## config.mk

```make
export PLATFORM = asap7
export DESIGN_NAME = exc_ctrl_flat
export DESIGN_NICKNAME = d
export VERILOG_FILES = /design/src/rtl/exc_pkg.sv /design/src/rtl/exc_ctrl_if.sv /design/src/rtl/exc_ctrl.sv /design/src/flat_wrapper.sv
export SDC_FILE = /design/constraint.sdc
export NUM_CORES = 1
export LEC_CHECK = 0
export ABC_AREA = 0
export BUFFER_PORTS_ARGS = -buffer_cell BUFx2_ASAP7_75t_R
export CAP_MARGIN = 0
export CORE_MARGIN = 2
export CORE_UTILIZATION = 30
export CORNER = BC
export CTS_BUF_LIST = BUFx16f_ASAP7_75t_R
export DETAILED_ROUTE_END_ITERATION = 16
export GPL_TIMING_DRIVEN = 0
export PLACE_DENSITY = 0.54
export SETUP_SLACK_MARGIN = 40.0
export SLEW_MARGIN = 5
export SYNTH_ARGS = -nofsm -noshare
export SYNTH_HDL_FRONTEND = slang
export SYNTH_SLANG_ARGS = --single-unit
```

## constraint.sdc

```tcl
# times in ps, capacitances in fF
create_clock -name clk -period 190 [get_ports clk]
set_input_delay 9.5 -clock clk [delete_from_list [all_inputs] [get_ports clk]]
set_output_delay 9.5 -clock clk [all_outputs]
set_load 2 [all_outputs]
```

## src/rtl/exc_pkg.sv

```systemverilog
// Shared types and constants for the exception/trap controller.
package exc_pkg;

  localparam int unsigned PcW = 16;
  localparam logic [PcW-1:0] TrapVecDefault = 16'h0002;

  typedef enum logic [2:0] {
    StRun,
    StHandler,
    StRedirT,
    StRedirR,
    StHalted
  } exc_state_e;

endpackage

```

## src/rtl/exc_ctrl_if.sv

```systemverilog
// Decode-stage event flags in, fetch redirect and status out.
interface exc_ctrl_if;
  import exc_pkg::*;

  logic           valid;
  logic           stall;
  logic           siic;
  logic           rti;
  logic           err;
  logic           halt;
  logic [PcW-1:0] pc_plus2;
  logic           redirect;
  logic [PcW-1:0] redirect_pc;
  logic           flush;
  logic [PcW-1:0] epc;
  logic           in_handler;
  logic           halt_out;
  logic           fault;

  modport master (
    output valid, stall, siic, rti, err, halt, pc_plus2,
    input  redirect, redirect_pc, flush, epc, in_handler, halt_out, fault
  );

  modport slave (
    input  valid, stall, siic, rti, err, halt, pc_plus2,
    output redirect, redirect_pc, flush, epc, in_handler, halt_out, fault
  );

endinterface

```

## src/rtl/exc_ctrl.sv

```systemverilog
// Single-level trap/return controller with sticky halt and fault flags.
// Define EXC_ILLEGAL_TRAP_EN to turn an illegal opcode in RUN into a trap.
module exc_ctrl
  import exc_pkg::*;
#(
  parameter logic [PcW-1:0] TRAP_VEC = TrapVecDefault
) (
  input logic       clk,
  input logic       rst_n,
  exc_ctrl_if.slave bus
);

  exc_state_e     state_q, state_d;
  logic [PcW-1:0] epc_q, epc_d;
  logic           fault_q, fault_d;
  logic           halt_q, halt_d;
  logic           accept;

  assign accept = bus.valid && !bus.stall && (state_q == StRun || state_q == StHandler);

  always_comb begin
    state_d = state_q;
    epc_d   = epc_q;
    fault_d = fault_q;
    halt_d  = halt_q;
    unique case (state_q)
      StRun: begin
        if (accept) begin
          if (bus.halt) begin
            halt_d  = 1'b1;
            state_d = StHalted;
          end else if (bus.err) begin
            fault_d = 1'b1;
`ifdef EXC_ILLEGAL_TRAP_EN
            epc_d   = bus.pc_plus2;
            state_d = StRedirT;
`else
            state_d = StHalted;
`endif
          end else if (bus.siic) begin
            epc_d   = bus.pc_plus2;
            state_d = StRedirT;
          end else if (bus.rti) begin
            fault_d = 1'b1;
            state_d = StHalted;
          end
        end
      end
      StHandler: begin
        if (accept) begin
          if (bus.halt) begin
            halt_d  = 1'b1;
            state_d = StHalted;
          end else if (bus.err || bus.siic) begin
            // No nesting: epc keeps the outer return address.
            fault_d = 1'b1;
            state_d = StHalted;
          end else if (bus.rti) begin
            state_d = StRedirR;
          end
        end
      end
      StRedirT: state_d = StHandler;
      StRedirR: state_d = StRun;
      StHalted: state_d = StHalted;
      default:  state_d = StRun;
    endcase
  end

  always_ff @(posedge clk or negedge rst_n) begin
    if (!rst_n) begin
      state_q <= StRun;
      epc_q   <= '0;
      fault_q <= 1'b0;
      halt_q  <= 1'b0;
    end else begin
      state_q <= state_d;
      epc_q   <= epc_d;
      fault_q <= fault_d;
      halt_q  <= halt_d;
    end
  end

  // Outputs decode the registered state only, so reset clears them at once.
  always_comb begin
    bus.redirect    = 1'b0;
    bus.flush       = 1'b0;
    bus.redirect_pc = '0;
    if (state_q == StRedirT) begin
      bus.redirect    = 1'b1;
      bus.flush       = 1'b1;
      bus.redirect_pc = TRAP_VEC;
    end else if (state_q == StRedirR) begin
      bus.redirect    = 1'b1;
      bus.flush       = 1'b1;
      bus.redirect_pc = epc_q;
    end
  end

  assign bus.epc        = epc_q;
  assign bus.in_handler = (state_q == StHandler);
  assign bus.halt_out   = halt_q;
  assign bus.fault      = fault_q;

endmodule

```

## src/flat_wrapper.sv

```systemverilog
// flat-port wrapper written by rule: the top's interface ports become plain ports
module exc_ctrl_flat import exc_pkg::*;
#(
  parameter logic [PcW-1:0] TRAP_VEC = TrapVecDefault
)
  (clk, rst_n, bus_valid, bus_stall, bus_siic, bus_rti, bus_err, bus_halt, bus_pc_plus2, bus_redirect, bus_redirect_pc, bus_flush, bus_epc, bus_in_handler, bus_halt_out, bus_fault);
  exc_ctrl_if bus_i ();
  input logic clk;
  input logic rst_n;
  input wire logic [$bits(bus_i.valid)-1:0] bus_valid;
  input wire logic [$bits(bus_i.stall)-1:0] bus_stall;
  input wire logic [$bits(bus_i.siic)-1:0] bus_siic;
  input wire logic [$bits(bus_i.rti)-1:0] bus_rti;
  input wire logic [$bits(bus_i.err)-1:0] bus_err;
  input wire logic [$bits(bus_i.halt)-1:0] bus_halt;
  input wire logic [$bits(bus_i.pc_plus2)-1:0] bus_pc_plus2;
  output wire logic [$bits(bus_i.redirect)-1:0] bus_redirect;
  output wire logic [$bits(bus_i.redirect_pc)-1:0] bus_redirect_pc;
  output wire logic [$bits(bus_i.flush)-1:0] bus_flush;
  output wire logic [$bits(bus_i.epc)-1:0] bus_epc;
  output wire logic [$bits(bus_i.in_handler)-1:0] bus_in_handler;
  output wire logic [$bits(bus_i.halt_out)-1:0] bus_halt_out;
  output wire logic [$bits(bus_i.fault)-1:0] bus_fault;
  assign bus_i.valid = bus_valid;
  assign bus_i.stall = bus_stall;
  assign bus_i.siic = bus_siic;
  assign bus_i.rti = bus_rti;
  assign bus_i.err = bus_err;
  assign bus_i.halt = bus_halt;
  assign bus_i.pc_plus2 = bus_pc_plus2;
  assign bus_redirect = bus_i.redirect;
  assign bus_redirect_pc = bus_i.redirect_pc;
  assign bus_flush = bus_i.flush;
  assign bus_epc = bus_i.epc;
  assign bus_in_handler = bus_i.in_handler;
  assign bus_halt_out = bus_i.halt_out;
  assign bus_fault = bus_i.fault;
  exc_ctrl #(.TRAP_VEC(TRAP_VEC)) u_core (.clk(clk), .rst_n(rst_n), .bus(bus_i));
endmodule
```

# Word-level counts from Yosys, hierarchy flattened

Cells that the tools add are included.

Multiplexer cells: 23
Bitwise operators: 2
Equal/unequal tests: 13
Reduce and logical (&&, ||, !) cells: 12

Operator list:

| kind                                                  | count |
|---|---|
| two-way mux 16 bit                                    | 2 |
| two-way mux 3 bit                                     | 9 |
| case mux 3 bit (4 select lines)                       | 1 |
| two-way mux 1 bit                                     | 10 |
| AND reduction 8 bit                                   | 1 |
| == test 3 x 2 -> 1 bit, second input constant         | 2 |
| inequality test 2 x 1 -> 1 bit, second input constant | 3 |
| inequality test 3 bit, second input constant          | 2 |
| inequality test 5 bit, second input constant          | 1 |
| AND reduction 5 bit                                   | 1 |
| inequality test 2 bit, second input constant          | 2 |
| inequality test 4 x 3 -> 1 bit, second input constant | 1 |
| AND reduction 4 bit                                   | 1 |
| == test 3 x 1 -> 1 bit, second input constant         | 1 |
| == test 3 bit, second input constant                  | 1 |
| logical NOT 3 bit                                     | 1 |
| AND reduction 3 bit                                   | 1 |
| logical AND 1 bit                                     | 2 |
| logical OR 1 bit                                      | 2 |
| NOT 1 bit                                             | 2 |
| case mux 1 bit (2 select lines)                       | 1 |
| nonzero test 2 bit                                    | 1 |
| OR reduction 2 bit                                    | 1 |
| logical NOT 1 bit                                     | 1 |

Output and inout bits: 37
Logic and storage cells: 54
Flip-flop bits (word level): 21

# Depth between registers and ports, before layout

Gate-level depths: netlist (run 1).

Word-level depth: 6
Gate-level depth with buffers: 7
Mapped depth without buffers: 4

# Least setup slack after synthesis (run 1)

Ideal clock, no wire load.

Path type: reg-to-reg
Start point: register u_core.state_q[1]
End point: register u_core.epc_q[10], in the netlist u_core.bus.epc[10]
Path buffers: 2
Cell stages (with the launch flop): 7
Setup slack: 16.5 ps
Required time: 175.4 ps
Clock period less this slack: 173.5 ps
Arrival time: 158.8 ps
Cell sequence: DFFASRHQNx1 NAND2x1 OR5x1 BUFx6f BUFx6f NAND2x1 OA21x2

Cells in the longest elaborated chain, start to end: 4
Elaborated cells on any way between the ends: 5
Classes of those cells: eq/ne: 1; reduce/logical: 4

RTL lines:

| what                                                               | line                           | RTL |
|---|---|---|
| start, declared                                                    | exc_ctrl.sv:13                 | `exc_state_e state_q, state_d;` |
| start signal, assigned                                             | exc_ctrl.sv:72                 | `state_q <= StRun;` |
| start signal, assigned                                             | exc_ctrl.sv:77                 | `state_q <= state_d;` |
| == test 3 x 1 -> 1 bit / logical NOT 3 bit (equally long branches) | exc_ctrl.sv:19, exc_ctrl.sv:26 |  |
| logical OR 1 bit                                                   | exc_ctrl.sv:19                 | `assign accept = bus.valid && !bus.stall && (state_q == StRun \|\| state_q == StHandler);` |
| logical AND 1 bit                                                  | exc_ctrl.sv:19                 |  |
| AND reduction 5 bit (no line) *                                    | --                             |  |
| end signal, assigned                                               | exc_ctrl.sv:78                 | `epc_q <= epc_d;` |
| end, declared                                                      | exc_ctrl.sv:14                 | `logic [PcW-1:0] epc_q, epc_d;` |

Mark *: on every way between the ends. The rest lies on a longest branch, timed or not.
A chain may end at the register's enable or synchronous reset.

# Worst setup path in the final report (run 1)

Start point: register u_core.state_q[2]
End point: register u_core.epc_q[5], in the netlist u_core.bus.epc[5]

The elaborated chain is that of the path after synthesis.

==> flow_summary_export.csv, run 1 <==
group,metric,value,unit
status,outcome,"finished with violations",
status,violations,"negative hold slack",
yosys,yosys_register_bits,21,
sta,whs,-0.409,ps
clock_network,htree_levels,1,
worst_setup_path,endpoint_kind,"register",
worst_setup_path,cp.required,204,ps
yosys,synth_most_common_cell,"INVx1",
worst_setup_path,start_kind,"register",
clock_network,cts_buffers,3,
place,dp_hpwl,366,microns
sta,rsz0062_at_grt,"yes",
yosys,synthCells,128,
place,gp_congestion,0.528,
power_and_ir_drop,p_per_area,16700,nW/um^2
sta,maxSlewHeadroom,0.765,
sta,finalHoldViolCount,1,
worst_setup_path,crit_type,"register to register",
power_and_ir_drop,cellInternalPower,0.373,mW
sta,fin_tns_setup,0,ps
sta,min_period,174,ps
cells_and_area,fin_nets,272,
clock_network,cts_tree,"done",
global_routing,gr-total-overflow,0,
clock_network,clock-root-buffer,"BUFx16f",
floorplan,coreArea,54.3,sq um
global_routing,grt_first_pass_wirelength,764,microns
worst_setup_path,cp_max_fo,6,
routing,wl_per_cell,1.61,microns
sta,tightest_slew,75.3,ps
floorplan,row_count,27,
routing,wl_m4,44,microns
clock_network,cts.clk_slew.worst_paths,8,ps
worst_hold_path,min_path_type,"primary input to async pin",
yosys,synth_async_sr_flop_share,1.00,
cells_and_area,final_area,29.8,sq um
worst_setup_path,arrival,189,ps
place,placed_area,24.2,sq um
routing,final_antenna_net_count,0,
yosys,ys_warn_count,1,
job,drv_cap,0,
yosys,synth.area.top_cells,"DFFASRHQNx1 47%, OA21x2 11%, NOR2x1 9.2%",
yosys,synth.distinct_cells,22,
clock_network,clkSinkCount,21,
floorplan,die_h,11.6,microns
sta,setup_viol,0,
yosys,ys.flop_type,"DFFASRHQNx1",
power_and_ir_drop,switching_share,0.252,
clock_network,clk_latency,28,ps
worst_setup_path,crit_chain,"BUFx3 > NAND2x2 > OR5x1 > BUFx6f > BUFx6f > NAND2x1 > OA21x2",
yosys,syn_area_per_cell,0.134,sq um
yosys,synth_top_area_share,0.465,
cells_and_area,drive_above_1_share,0.583,
yosys,yosysTopAreaCell,"DFFASRHQNx1",
sta,post-route-period-util,0.917,
global_routing,grt_max_degree,22,
worst_setup_path,slowest_stage,"DFFASRHQNx1",
worst_setup_path,path_common_cell,"BUFx6f",
routing,first_pass_iters,2,
floorplan,initial_core_util,0.315,
power_and_ir_drop,p_sw,0.125,mW
global_routing,first_global_vias,1525,
global_routing,grt_usage,0.0435,
place,port_buffers,60,
sta,setup_slack,15.7,ps
floorplan,die_area,133,sq um
sta,max_freq,5740,MHz
floorplan,ios,61,
power_and_ir_drop,peakVddDrop,5270,uV
worst_setup_path,cp_top_family,"buffers and inverters",
routing,vias,1518,
power_and_ir_drop,power_frac_comb,0.205,
power_and_ir_drop,p_leak,23.0,nW
yosys,yosys-top-cells-count,"24 x INVx1, 21 x DFFASRHQNx1, 18 x NOR2x1, 18 x OA21x2, 17 x NAND2x1",
sta,maxSlewViolCount,0,
routing,vias_per_cell,5.04,
power_and_ir_drop,p_seq_frac,0.380,
power_and_ir_drop,clkPwrFrac,0.415,
cells_and_area,n_antenna_cell,0,
routing,wl_m2,176,microns
worst_setup_path,critPathBufInv,3,
yosys,syn_area,17.1,sq um
yosys,ys_seq_area_frac,0.465,
cells_and_area,syn2layout_area_growth,74.2,%
sta,skew,1.06,ps
routing,drc,0,
place,place_ws,6.71,ps
routing,initialDrtViolationCount,30,
routing,route.m3.wl,225,microns
floorplan,die_w,11.6,microns
routing,wl,485,microns
worst_setup_path,max_stage_delay,45,ps
clock_network,clockBufferDepth,2,
-- layout by cell type (no fill, tap or decap), types with 2 or more instances in the layout --
master | Yosys | layout
OA21x2 | 18 | 18
NOR2x2 | 0 | 7
DFFASRHQNx1 | 21 | 21
AO21x1 | 4 | 4
BUFx2 | 3 | 63
BUFx12f | 1 | 4
OR4x1 | 2 | 2
NAND2x1 | 17 | 11
NOR2x1 | 18 | 11
BUFx16f | 0 | 3
AND2x2 | 2 | 2
OR3x1 | 3 | 3
BUFx6f | 3 | 11
NAND2x2 | 1 | 7
TIEHIx1 | 1 | 21
INVx1 | 24 | 24
BUFx3 | 1 | 24
AND3x1 | 3 | 3
-- routing by layer --
layer	track usage	share of wire
M4	0.0204	0.091
M7	0	0
M5	0.0240	0.080
M3	0.0861	0.46
M2	0.0828	0.36
M6	0	0
-- final timing paths --
check / slack, ps / cells past startpoint / end / startpoint
setup / recovery: 16 / 7 / u_core.bus.epc[5] / u_core.state_q[2]
hold / removal: -0.4 / 2 / u_core.bus.epc[4] / rst_n
setup reg to reg: 16 / 7 / u_core.bus.epc[5] / u_core.state_q[2]
hold reg to reg: 46 / 2 / u_core.bus.halt_out / u_core.bus.halt_out
max in group asynchronous: 172 / 2 / u_core.bus.epc[6] / rst_n
min in group clk: 7 / 3 / u_core.bus.epc[9] / bus_pc_plus2[9]
-- area by class of cell --
type / instances / area, sq um
Clock inverter: 1 / 0.0437
Timing Repair Buffer: 95 / 8.08
Buffer: 8 / 1.39
Tie cell: 21 / 0.919
Multi-Input combinational cell: 74 / 7.80
Fill cell: 310 / 24.5
Sequential cell: 21 / 7.96
Clock buffer: 3 / 0.962
Tap cell: 54 / 1.57
Inverter: 24 / 1.06
-- through the flow --
step	total power, mW	cells	utilization	hold slack, ps
2_1_floorplan	0.242	148	-	-7.40
6_report	0.498	301	0.548	-0.409
3_5_place_dp	0.283	262	0.446	21.2
3_3_place_gp	0.282	262	0.446	20.7
4_1_cts	0.502	295	0.520	1.84
5_1_grt	0.513	301	0.548	4.90
-- timing repair --
action / in CTS / in global routing
hold buffers: 18 / 0
gates cloned: 1 / 1
gates resized for setup: 25 / 20
hold endpoints to repair: 38 / 0
endpoints found under the setup margin: 33 / 36
setup buffers: 10 / 5
pin swaps: 1 / 1
-- flip-flops by register name, summed over array words and instances, names as in the netlist --
name	flops
u_core.bus.epc	16
u_core.state_q	3
u_core.bus.fault	1
u_core.bus.halt_out	1
-- cells by family (layout without fill, tap and decap cells) --
group                  after synthesis  count (layout)  synth area share
AND/OR/NAND/NOR                     50              50             0.268
buffers and inverters               32             131             0.120
AO/OA/AOI/OAI                       23              23             0.135
flip-flops                          21              21             0.465
other                                1              21           0.00256
XOR/XNOR                             1               1           0.00938
-- power by group through the flow --
stage | clock network, mW | logic (mW) | registers [mW]
final | 0.207 | 0.102 | 0.189
after detailed placement | 0 | 0.0935 | 0.189
after global routing | 0.215 | 0.108 | 0.190
after floorplan | 0 | 0.0542 | 0.188
after global placement | 0 | 0.0928 | 0.189
after CTS | 0.211 | 0.103 | 0.188
Power figures use the tool's default switching activity.
==> run 2: changes to the inputs <==
--- a/config.mk
+++ b/config.mk
@@ -14,6 +14,7 @@
 export CTS_BUF_LIST = BUFx16f_ASAP7_75t_R
 export DETAILED_ROUTE_END_ITERATION = 16
 export GPL_TIMING_DRIVEN = 0
+export HOLD_SLACK_MARGIN = 10.0
 export PLACE_DENSITY = 0.54
 export SETUP_SLACK_MARGIN = 40.0
 export SLEW_MARGIN = 5
==> run 2 against run 1 <==
Count of clock-buffer cells in the layout did not move; first-iteration DRC count fell by 37%; global-route usage rose by 0.13 points; core utilization rose by 2.6 points; clock power barely moved; wire length rose by 2.9%; hold slack improved by 11 ps; register-to-register slack barely moved; sequential share of layout area fell by 1.2 points; largest power group unchanged; critical path type unchanged; critical path depth did not move; via count rose by 4.8%; critical endpoint unchanged; die area did not move; the flow now finishes without violations.
==> flow_summary_export.csv, run 2 (same netlist as run 1, synthesis figures left out) <==
group,metric,value,unit
sta,maxSlewHeadroom,0.768,
power_and_ir_drop,p_leak,24.0,nW
sta,setup_viol,0,
floorplan,ios,61,
cells_and_area,regArea,7.96,sq um
place,port_buffers,60,
worst_setup_path,endpoint_kind,"register",
sta,max_freq,5740,MHz
sta,whs,11.0,ps
clock_network,clk_latency,28,ps
worst_setup_path,reg2reg_slack,16,ps
cells_and_area,syn2layout_area_growth,82.5,%
cells_and_area,n_antenna_cell,0,
cells_and_area,drive_above_1_share,0.615,
floorplan,die_area,133,sq um
global_routing,grt_usage,0.0448,
clock_network,cts.clk_slew.worst_paths,8,ps
status,outcome,"complete, no violations",
power_and_ir_drop,p_per_area,16200,nW/um^2
routing,top_layer_used,"M5",
routing,first_pass_iters,2,
floorplan,die_h,11.6,microns
clock_network,cts_buffers,3,
clock_network,htree_levels,1,
sta,post-route-period-util,0.916,
global_routing,grt_first_pass_wirelength,795,microns
worst_setup_path,cp_max_fo,6,
place,placed_area,24.2,sq um
cells_and_area,final_area,31.2,sq um
place,place_ws,6.71,ps
global_routing,gr-total-overflow,0,
place,dp_hpwl,366,microns
sta,rsz0062_at_grt,"yes",
clock_network,clock-root-buffer,"BUFx16f",
worst_setup_path,crit_start,"u_core.state_q[2]",
routing,wl_m4,42,microns
clock_network,clockBufferDepth,2,
global_routing,first_global_vias,1633,
sta,tightest_slew,74.2,ps
routing,initialDrtViolationCount,19,
routing,vias,1591,
routing,route.m3.wl,234,microns
sta,maxSlewViolCount,0,
global_routing,grt_max_degree,22,
job,drv_cap,0,
worst_setup_path,arrival,189,ps
floorplan,die_w,11.6,microns
routing,drc,0,
place,gp_congestion,0.528,
worst_hold_path,min_path_type,"primary input to async pin",
worst_setup_path,regToRegEndpoint,"u_core.bus.epc[5]",
sta,skew,1.04,ps
sta,setup_slack,15.9,ps
routing,wl,499,microns
clock_network,cts_tree,"done",
cells_and_area,fillers,314,
cells_and_area,multi_input_area,7.86,sq um
floorplan,coreArea,54.3,sq um
routing,wl_m2,181,microns
worst_setup_path,cp.required,205,ps
worst_setup_path,reg2reg_depth,7,
sta,finalHoldViolCount,0,
cells_and_area,final_util,0.575,
clock_network,clkSinkCount,21,
worst_setup_path,crit_type,"register to register",
cells_and_area,final_cell_mix,"81 x BUFx2, 24 x INVx1, 23 x BUFx3, 21 x DFFASRHQNx1, 21 x TIEHIx1",
cells_and_area,largest_reg_flops,16,
routing,vias_per_cell,4.99,
power_and_ir_drop,peakVddDrop,5150,uV
sta,min_period,174,ps
routing,final_antenna_net_count,0,
floorplan,row_count,27,
routing,wl_per_cell,1.56,microns
floorplan,initial_core_util,0.315,
worst_setup_path,endpoint,"u_core.bus.epc[5]",
worst_setup_path,start_kind,"register",
sta,fin_tns_setup,0,ps
cells_and_area,layout_commonest_cell,"BUFx2",
cells_and_area,fin_nets,290,
worst_setup_path,reg2reg_from,"u_core.state_q[2]",
## run 2: final cells by class
class | instances | area share
Timing Repair Buffer | 113 | 0.303
Sequential cell | 21 | 0.255
Multi-Input combinational cell | 74 | 0.252
Tap cell | 54 | 0.0504
Buffer | 8 | 0.0444
Inverter | 24 | 0.0341
Clock buffer | 3 | 0.0308
Tie cell | 21 | 0.0294
Clock inverter | 1 | 0.00140
## run 2: critical path: stages, from the launching register on
cell,delay [ps]
DFFASRHQNx1,45
BUFx3,19
NAND2x2,6
OR5x1,29
BUFx6f,18
BUFx6f,17
NAND2x1,8
OA21x2,17
## run 2: metrics by stage
stage          total power, mW  instances
4_1_cts                  0.509        313
2_1_floorplan            0.242        148
3_3_place_gp             0.282        262
3_5_place_dp             0.283        262
6_report                 0.507        319
5_1_grt                  0.522        319
## run 2: timing repair
item | in CTS | in global routing
endpoints found under the setup margin | 33 | 36
pin swaps | 1 | 1
hold endpoints to repair | 39 | 0
hold buffers | 36 | 0
resized for setup | 25 | 22
gates cloned | 1 | 1
setup buffers | 10 | 5
## run 2: worst min path at each step
stage | start | to | slack [ps] | cells after the start
2_1_floorplan | rst_n | u_core.bus.epc[0] | -7 | 0
3_3_place_gp | rst_n | u_core.bus.epc[4] | 21 | 1
3_5_place_dp | rst_n | u_core.bus.epc[4] | 21 | 1
4_1_cts | bus_halt | u_core.bus.halt_out | 11 | 3
5_1_grt | bus_halt | u_core.bus.halt_out | 12 | 3
6_report | rst_n | u_core.bus.epc[4] | 11 | 3
## run 2: layer usage
metal / GRT usage / vias up
M1: - / 643
M6: 0 / 0
M5: 0.0240 / 0
M4: 0.0189 / 35
M2: 0.0838 / 823
M7: 0 / -
M3: 0.0919 / 90
## run 2: report_power, final
| group | switching (mW) | internal (mW) |
|---|---|---|
| combinational | 0.0474 | 0.0630 |
| sequential | 0.0186 | 0.171 |
| clock | 0.0621 | 0.145 |
| total | 0.128 | 0.379 |
==> run 3: changes to the inputs <==
--- a/config.mk
+++ b/config.mk
@@ -16,8 +16,10 @@
 export GPL_TIMING_DRIVEN = 0
 export HOLD_SLACK_MARGIN = 10.0
 export PLACE_DENSITY = 0.54
-export SETUP_SLACK_MARGIN = 40.0
+export REMOVE_ABC_BUFFERS = 1
+export SETUP_SLACK_MARGIN = 30.0
 export SLEW_MARGIN = 5
 export SYNTH_ARGS = -nofsm -noshare
 export SYNTH_HDL_FRONTEND = slang
 export SYNTH_SLANG_ARGS = --single-unit
+export TNS_END_PERCENT = 30
==> run 3 against run 2 <==
Clock power barely moved; critical path depth is 3 lower; global-route usage grew 0.12 points; register-to-register slack about the same; core utilization fell by 4.7 points; cell count is 3.1% lower; final area is 8.2% lower; wire length grew 2.0%; setup slack lost 0.79 ps; die area stayed put; critical path type is now register to primary output; largest power group unchanged.
==> flow_summary_export.csv, run 3 (same netlist as run 1, synthesis figures left out) <==
group,metric,value,unit
worst_setup_path,crit_type,"register to primary output",
floorplan,coreArea,54.3,sq um
power_and_ir_drop,peakVddDrop,4910,uV
power_and_ir_drop,power_frac_comb,0.219,
worst_setup_path,cp_top_family,"flip-flops",
cells_and_area,drive_above_1_share,0.573,
cells_and_area,largest_reg_flops,16,
global_routing,grt_usage,0.0460,
global_routing,grt_first_pass_wirelength,801,microns
power_and_ir_drop,p_sw,0.128,mW
cells_and_area,final_cell_mix,"89 x BUFx2, 25 x INVx1, 21 x DFFASRHQNx1, 21 x TIEHIx1",
sta,skew,1.21,ps
sta,post-route-period-util,0.921,
routing,vias,1581,
sta,tightest_slew,67.3,ps
worst_setup_path,start_kind,"register",
sta,maxSlewHeadroom,0.790,
sta,setup_slack,15.1,ps
floorplan,die_w,11.6,microns
sta,setup_viol,0,
clock_network,clock-root-buffer,"BUFx16f",
routing,final_antenna_net_count,0,
worst_setup_path,crit_chain,"BUFx3 > OR3x2 > NOR2x1 > BUFx3",
floorplan,ios,61,
worst_hold_path,min_path_cells,3,
place,port_buffers,60,
worst_setup_path,path_common_cell,"BUFx3",
power_and_ir_drop,p_leak,19.1,nW
floorplan,row_count,27,
clock_network,cts_tree,"done",
power_and_ir_drop,cellInternalPower,0.379,mW
power_and_ir_drop,p_per_area,17700,nW/um^2
cells_and_area,layout_commonest_cell,"BUFx2",
clock_network,cts_buffers,3,
cells_and_area,n_antenna_cell,0,
worst_setup_path,arrival,165,ps
routing,wl,509,microns
routing,drc,0,
power_and_ir_drop,clkPwrFrac,0.410,
place,dp_hpwl,339,microns
routing,route.m3.wl,207,microns
clock_network,clockBufferDepth,2,
routing,wl_m2,220,microns
worst_setup_path,endpoint_kind,"primary output",
global_routing,gr-total-overflow,0,
worst_setup_path,reg2reg_depth,6,
clock_network,htree_levels,1,
cells_and_area,final_util,0.528,
worst_setup_path,critical_path_depth,4,
worst_setup_path,critPathBufInv,2,
clock_network,cts.clk_slew.worst_paths,8,ps
routing,first_pass_iters,2,
power_and_ir_drop,p_seq_frac,0.371,
place,gp_congestion,0.506,
routing,wl_per_cell,1.65,microns
sta,rsz0062_at_grt,"yes",
routing,top_layer_used,"M5",
status,outcome,"complete, no violations",
cells_and_area,fin_nets,280,
worst_setup_path,cp.required,181,ps
sta,min_period,175,ps
routing,initialDrtViolationCount,21,
cells_and_area,syn2layout_area_growth,67.6,%
place,place_ws,-67.7,ps
sta,max_freq,5720,MHz
floorplan,initial_core_util,0.315,
worst_setup_path,max_stage_delay,53,ps
routing,vias_per_cell,5.12,
clock_network,clkSinkCount,21,
worst_setup_path,slowest_stage,"DFFASRHQNx1",
global_routing,grt_max_degree,22,
worst_hold_path,min_path_type,"primary input to register",
sta,finalHoldViolCount,0,
routing,wl_m4,57,microns
sta,maxSlewViolCount,0,
worst_setup_path,cp_max_fo,7,
power_and_ir_drop,power.total,0.507,mW
global_routing,first_global_vias,1493,
power_and_ir_drop,switching_share,0.252,
job,drv_cap,0,
floorplan,die_area,133,sq um
floorplan,die_h,11.6,microns
clock_network,clk_latency,28,ps
==> run 3: cell types whose count changed in the layout (fill, tap and decap cells not counted), moves of 2 or more <==
cell and delta:
BUFx2 +8, NOR2x1 +7, OR5x2 +2, BUFx6f -8, BUFx12f -4, NOR2x2 -7, BUFx3 -7
==> run 3: per-stage QoR <==
step	hold slack (ps)	instances	area, sq um	setup TNS [ps]
global route	12.1	309	28.7	0
floorplan	-7.40	140	17.0	-697
CTS	10.6	309	28.5	0
global placement	21.0	254	22.9	-1032
finish	11.8	309	28.7	0
detailed placement	21.0	254	22.9	-1125
==> run 3: final cells by class <==
| class | instances | area [sq um] |
|---|---|---|
| repair buffers | 109 | 8.47 |
| flip-flops and latches | 21 | 7.96 |
| well taps | 54 | 1.57 |
| tie cells | 21 | 0.919 |
| multi-input cells | 76 | 7.68 |
| fillers | 309 | 25.7 |
| clock buffers | 3 | 0.962 |
| clock inverters | 1 | 0.0437 |
| inverters | 24 | 1.05 |
==> run 3: routing by layer <==
| metal | track usage | up-vias |
|---|---|---|
| M7 | 0 | - |
| M6 | 0 | 0 |
| M5 | 0.0146 | 0 |
| M4 | 0.0242 | 24 |
| M3 | 0.0795 | 97 |
| M2 | 0.108 | 831 |
| M1 | - | 629 |
==> run 3: tightest hold or removal path: stages <==
cell	delay, ps
BUFx2	10
BUFx2	15
AO21x1	16
==> run 3: worst paths after layout <==
| kind | start | endpoint | slack (ps) |
|---|---|---|---|
| worst min register to register | u_core.bus.fault | u_core.bus.fault | 48 |
| worst max register to register | u_core.state_q[2] | u_core.bus.epc[11] | 16 |
| worst max-delay path | u_core.state_q[1] | bus_redirect_pc[0] | 15 |
| max in group asynchronous | rst_n | u_core.bus.epc[9] | 162 |
| worst min-delay path | bus_halt | u_core.bus.halt_out | 12 |
| min in group asynchronous | rst_n | u_core.bus.epc[11] | 13 |
==> run 3: power by group through the flow <==
| stage | sequential [mW] | clock (mW) | combinational (mW) |
|---|---|---|---|
| 6_report | 0.188 | 0.208 | 0.111 |
| 3_3_place_gp | 0.188 | 0 | 0.0922 |
| 4_1_cts | 0.187 | 0.211 | 0.111 |
| 5_1_grt | 0.189 | 0.215 | 0.118 |
| 2_1_floorplan | 0.187 | 0 | 0.0535 |
| 3_5_place_dp | 0.189 | 0 | 0.0928 |
==> run 3: what timing repair did <==
| action | 4_1_cts | 5_1_grt |
|---|---|---|
| setup buffers | 12 | 0 |
| cloned | 3 | 0 |
| gates resized for setup | 18 | 4 |
| endpoints found under the setup margin | 32 | 34 |
| pin swaps | 4 | 1 |
| endpoints found under the hold margin | 39 | 0 |
| hold buffers | 36 | 0 |
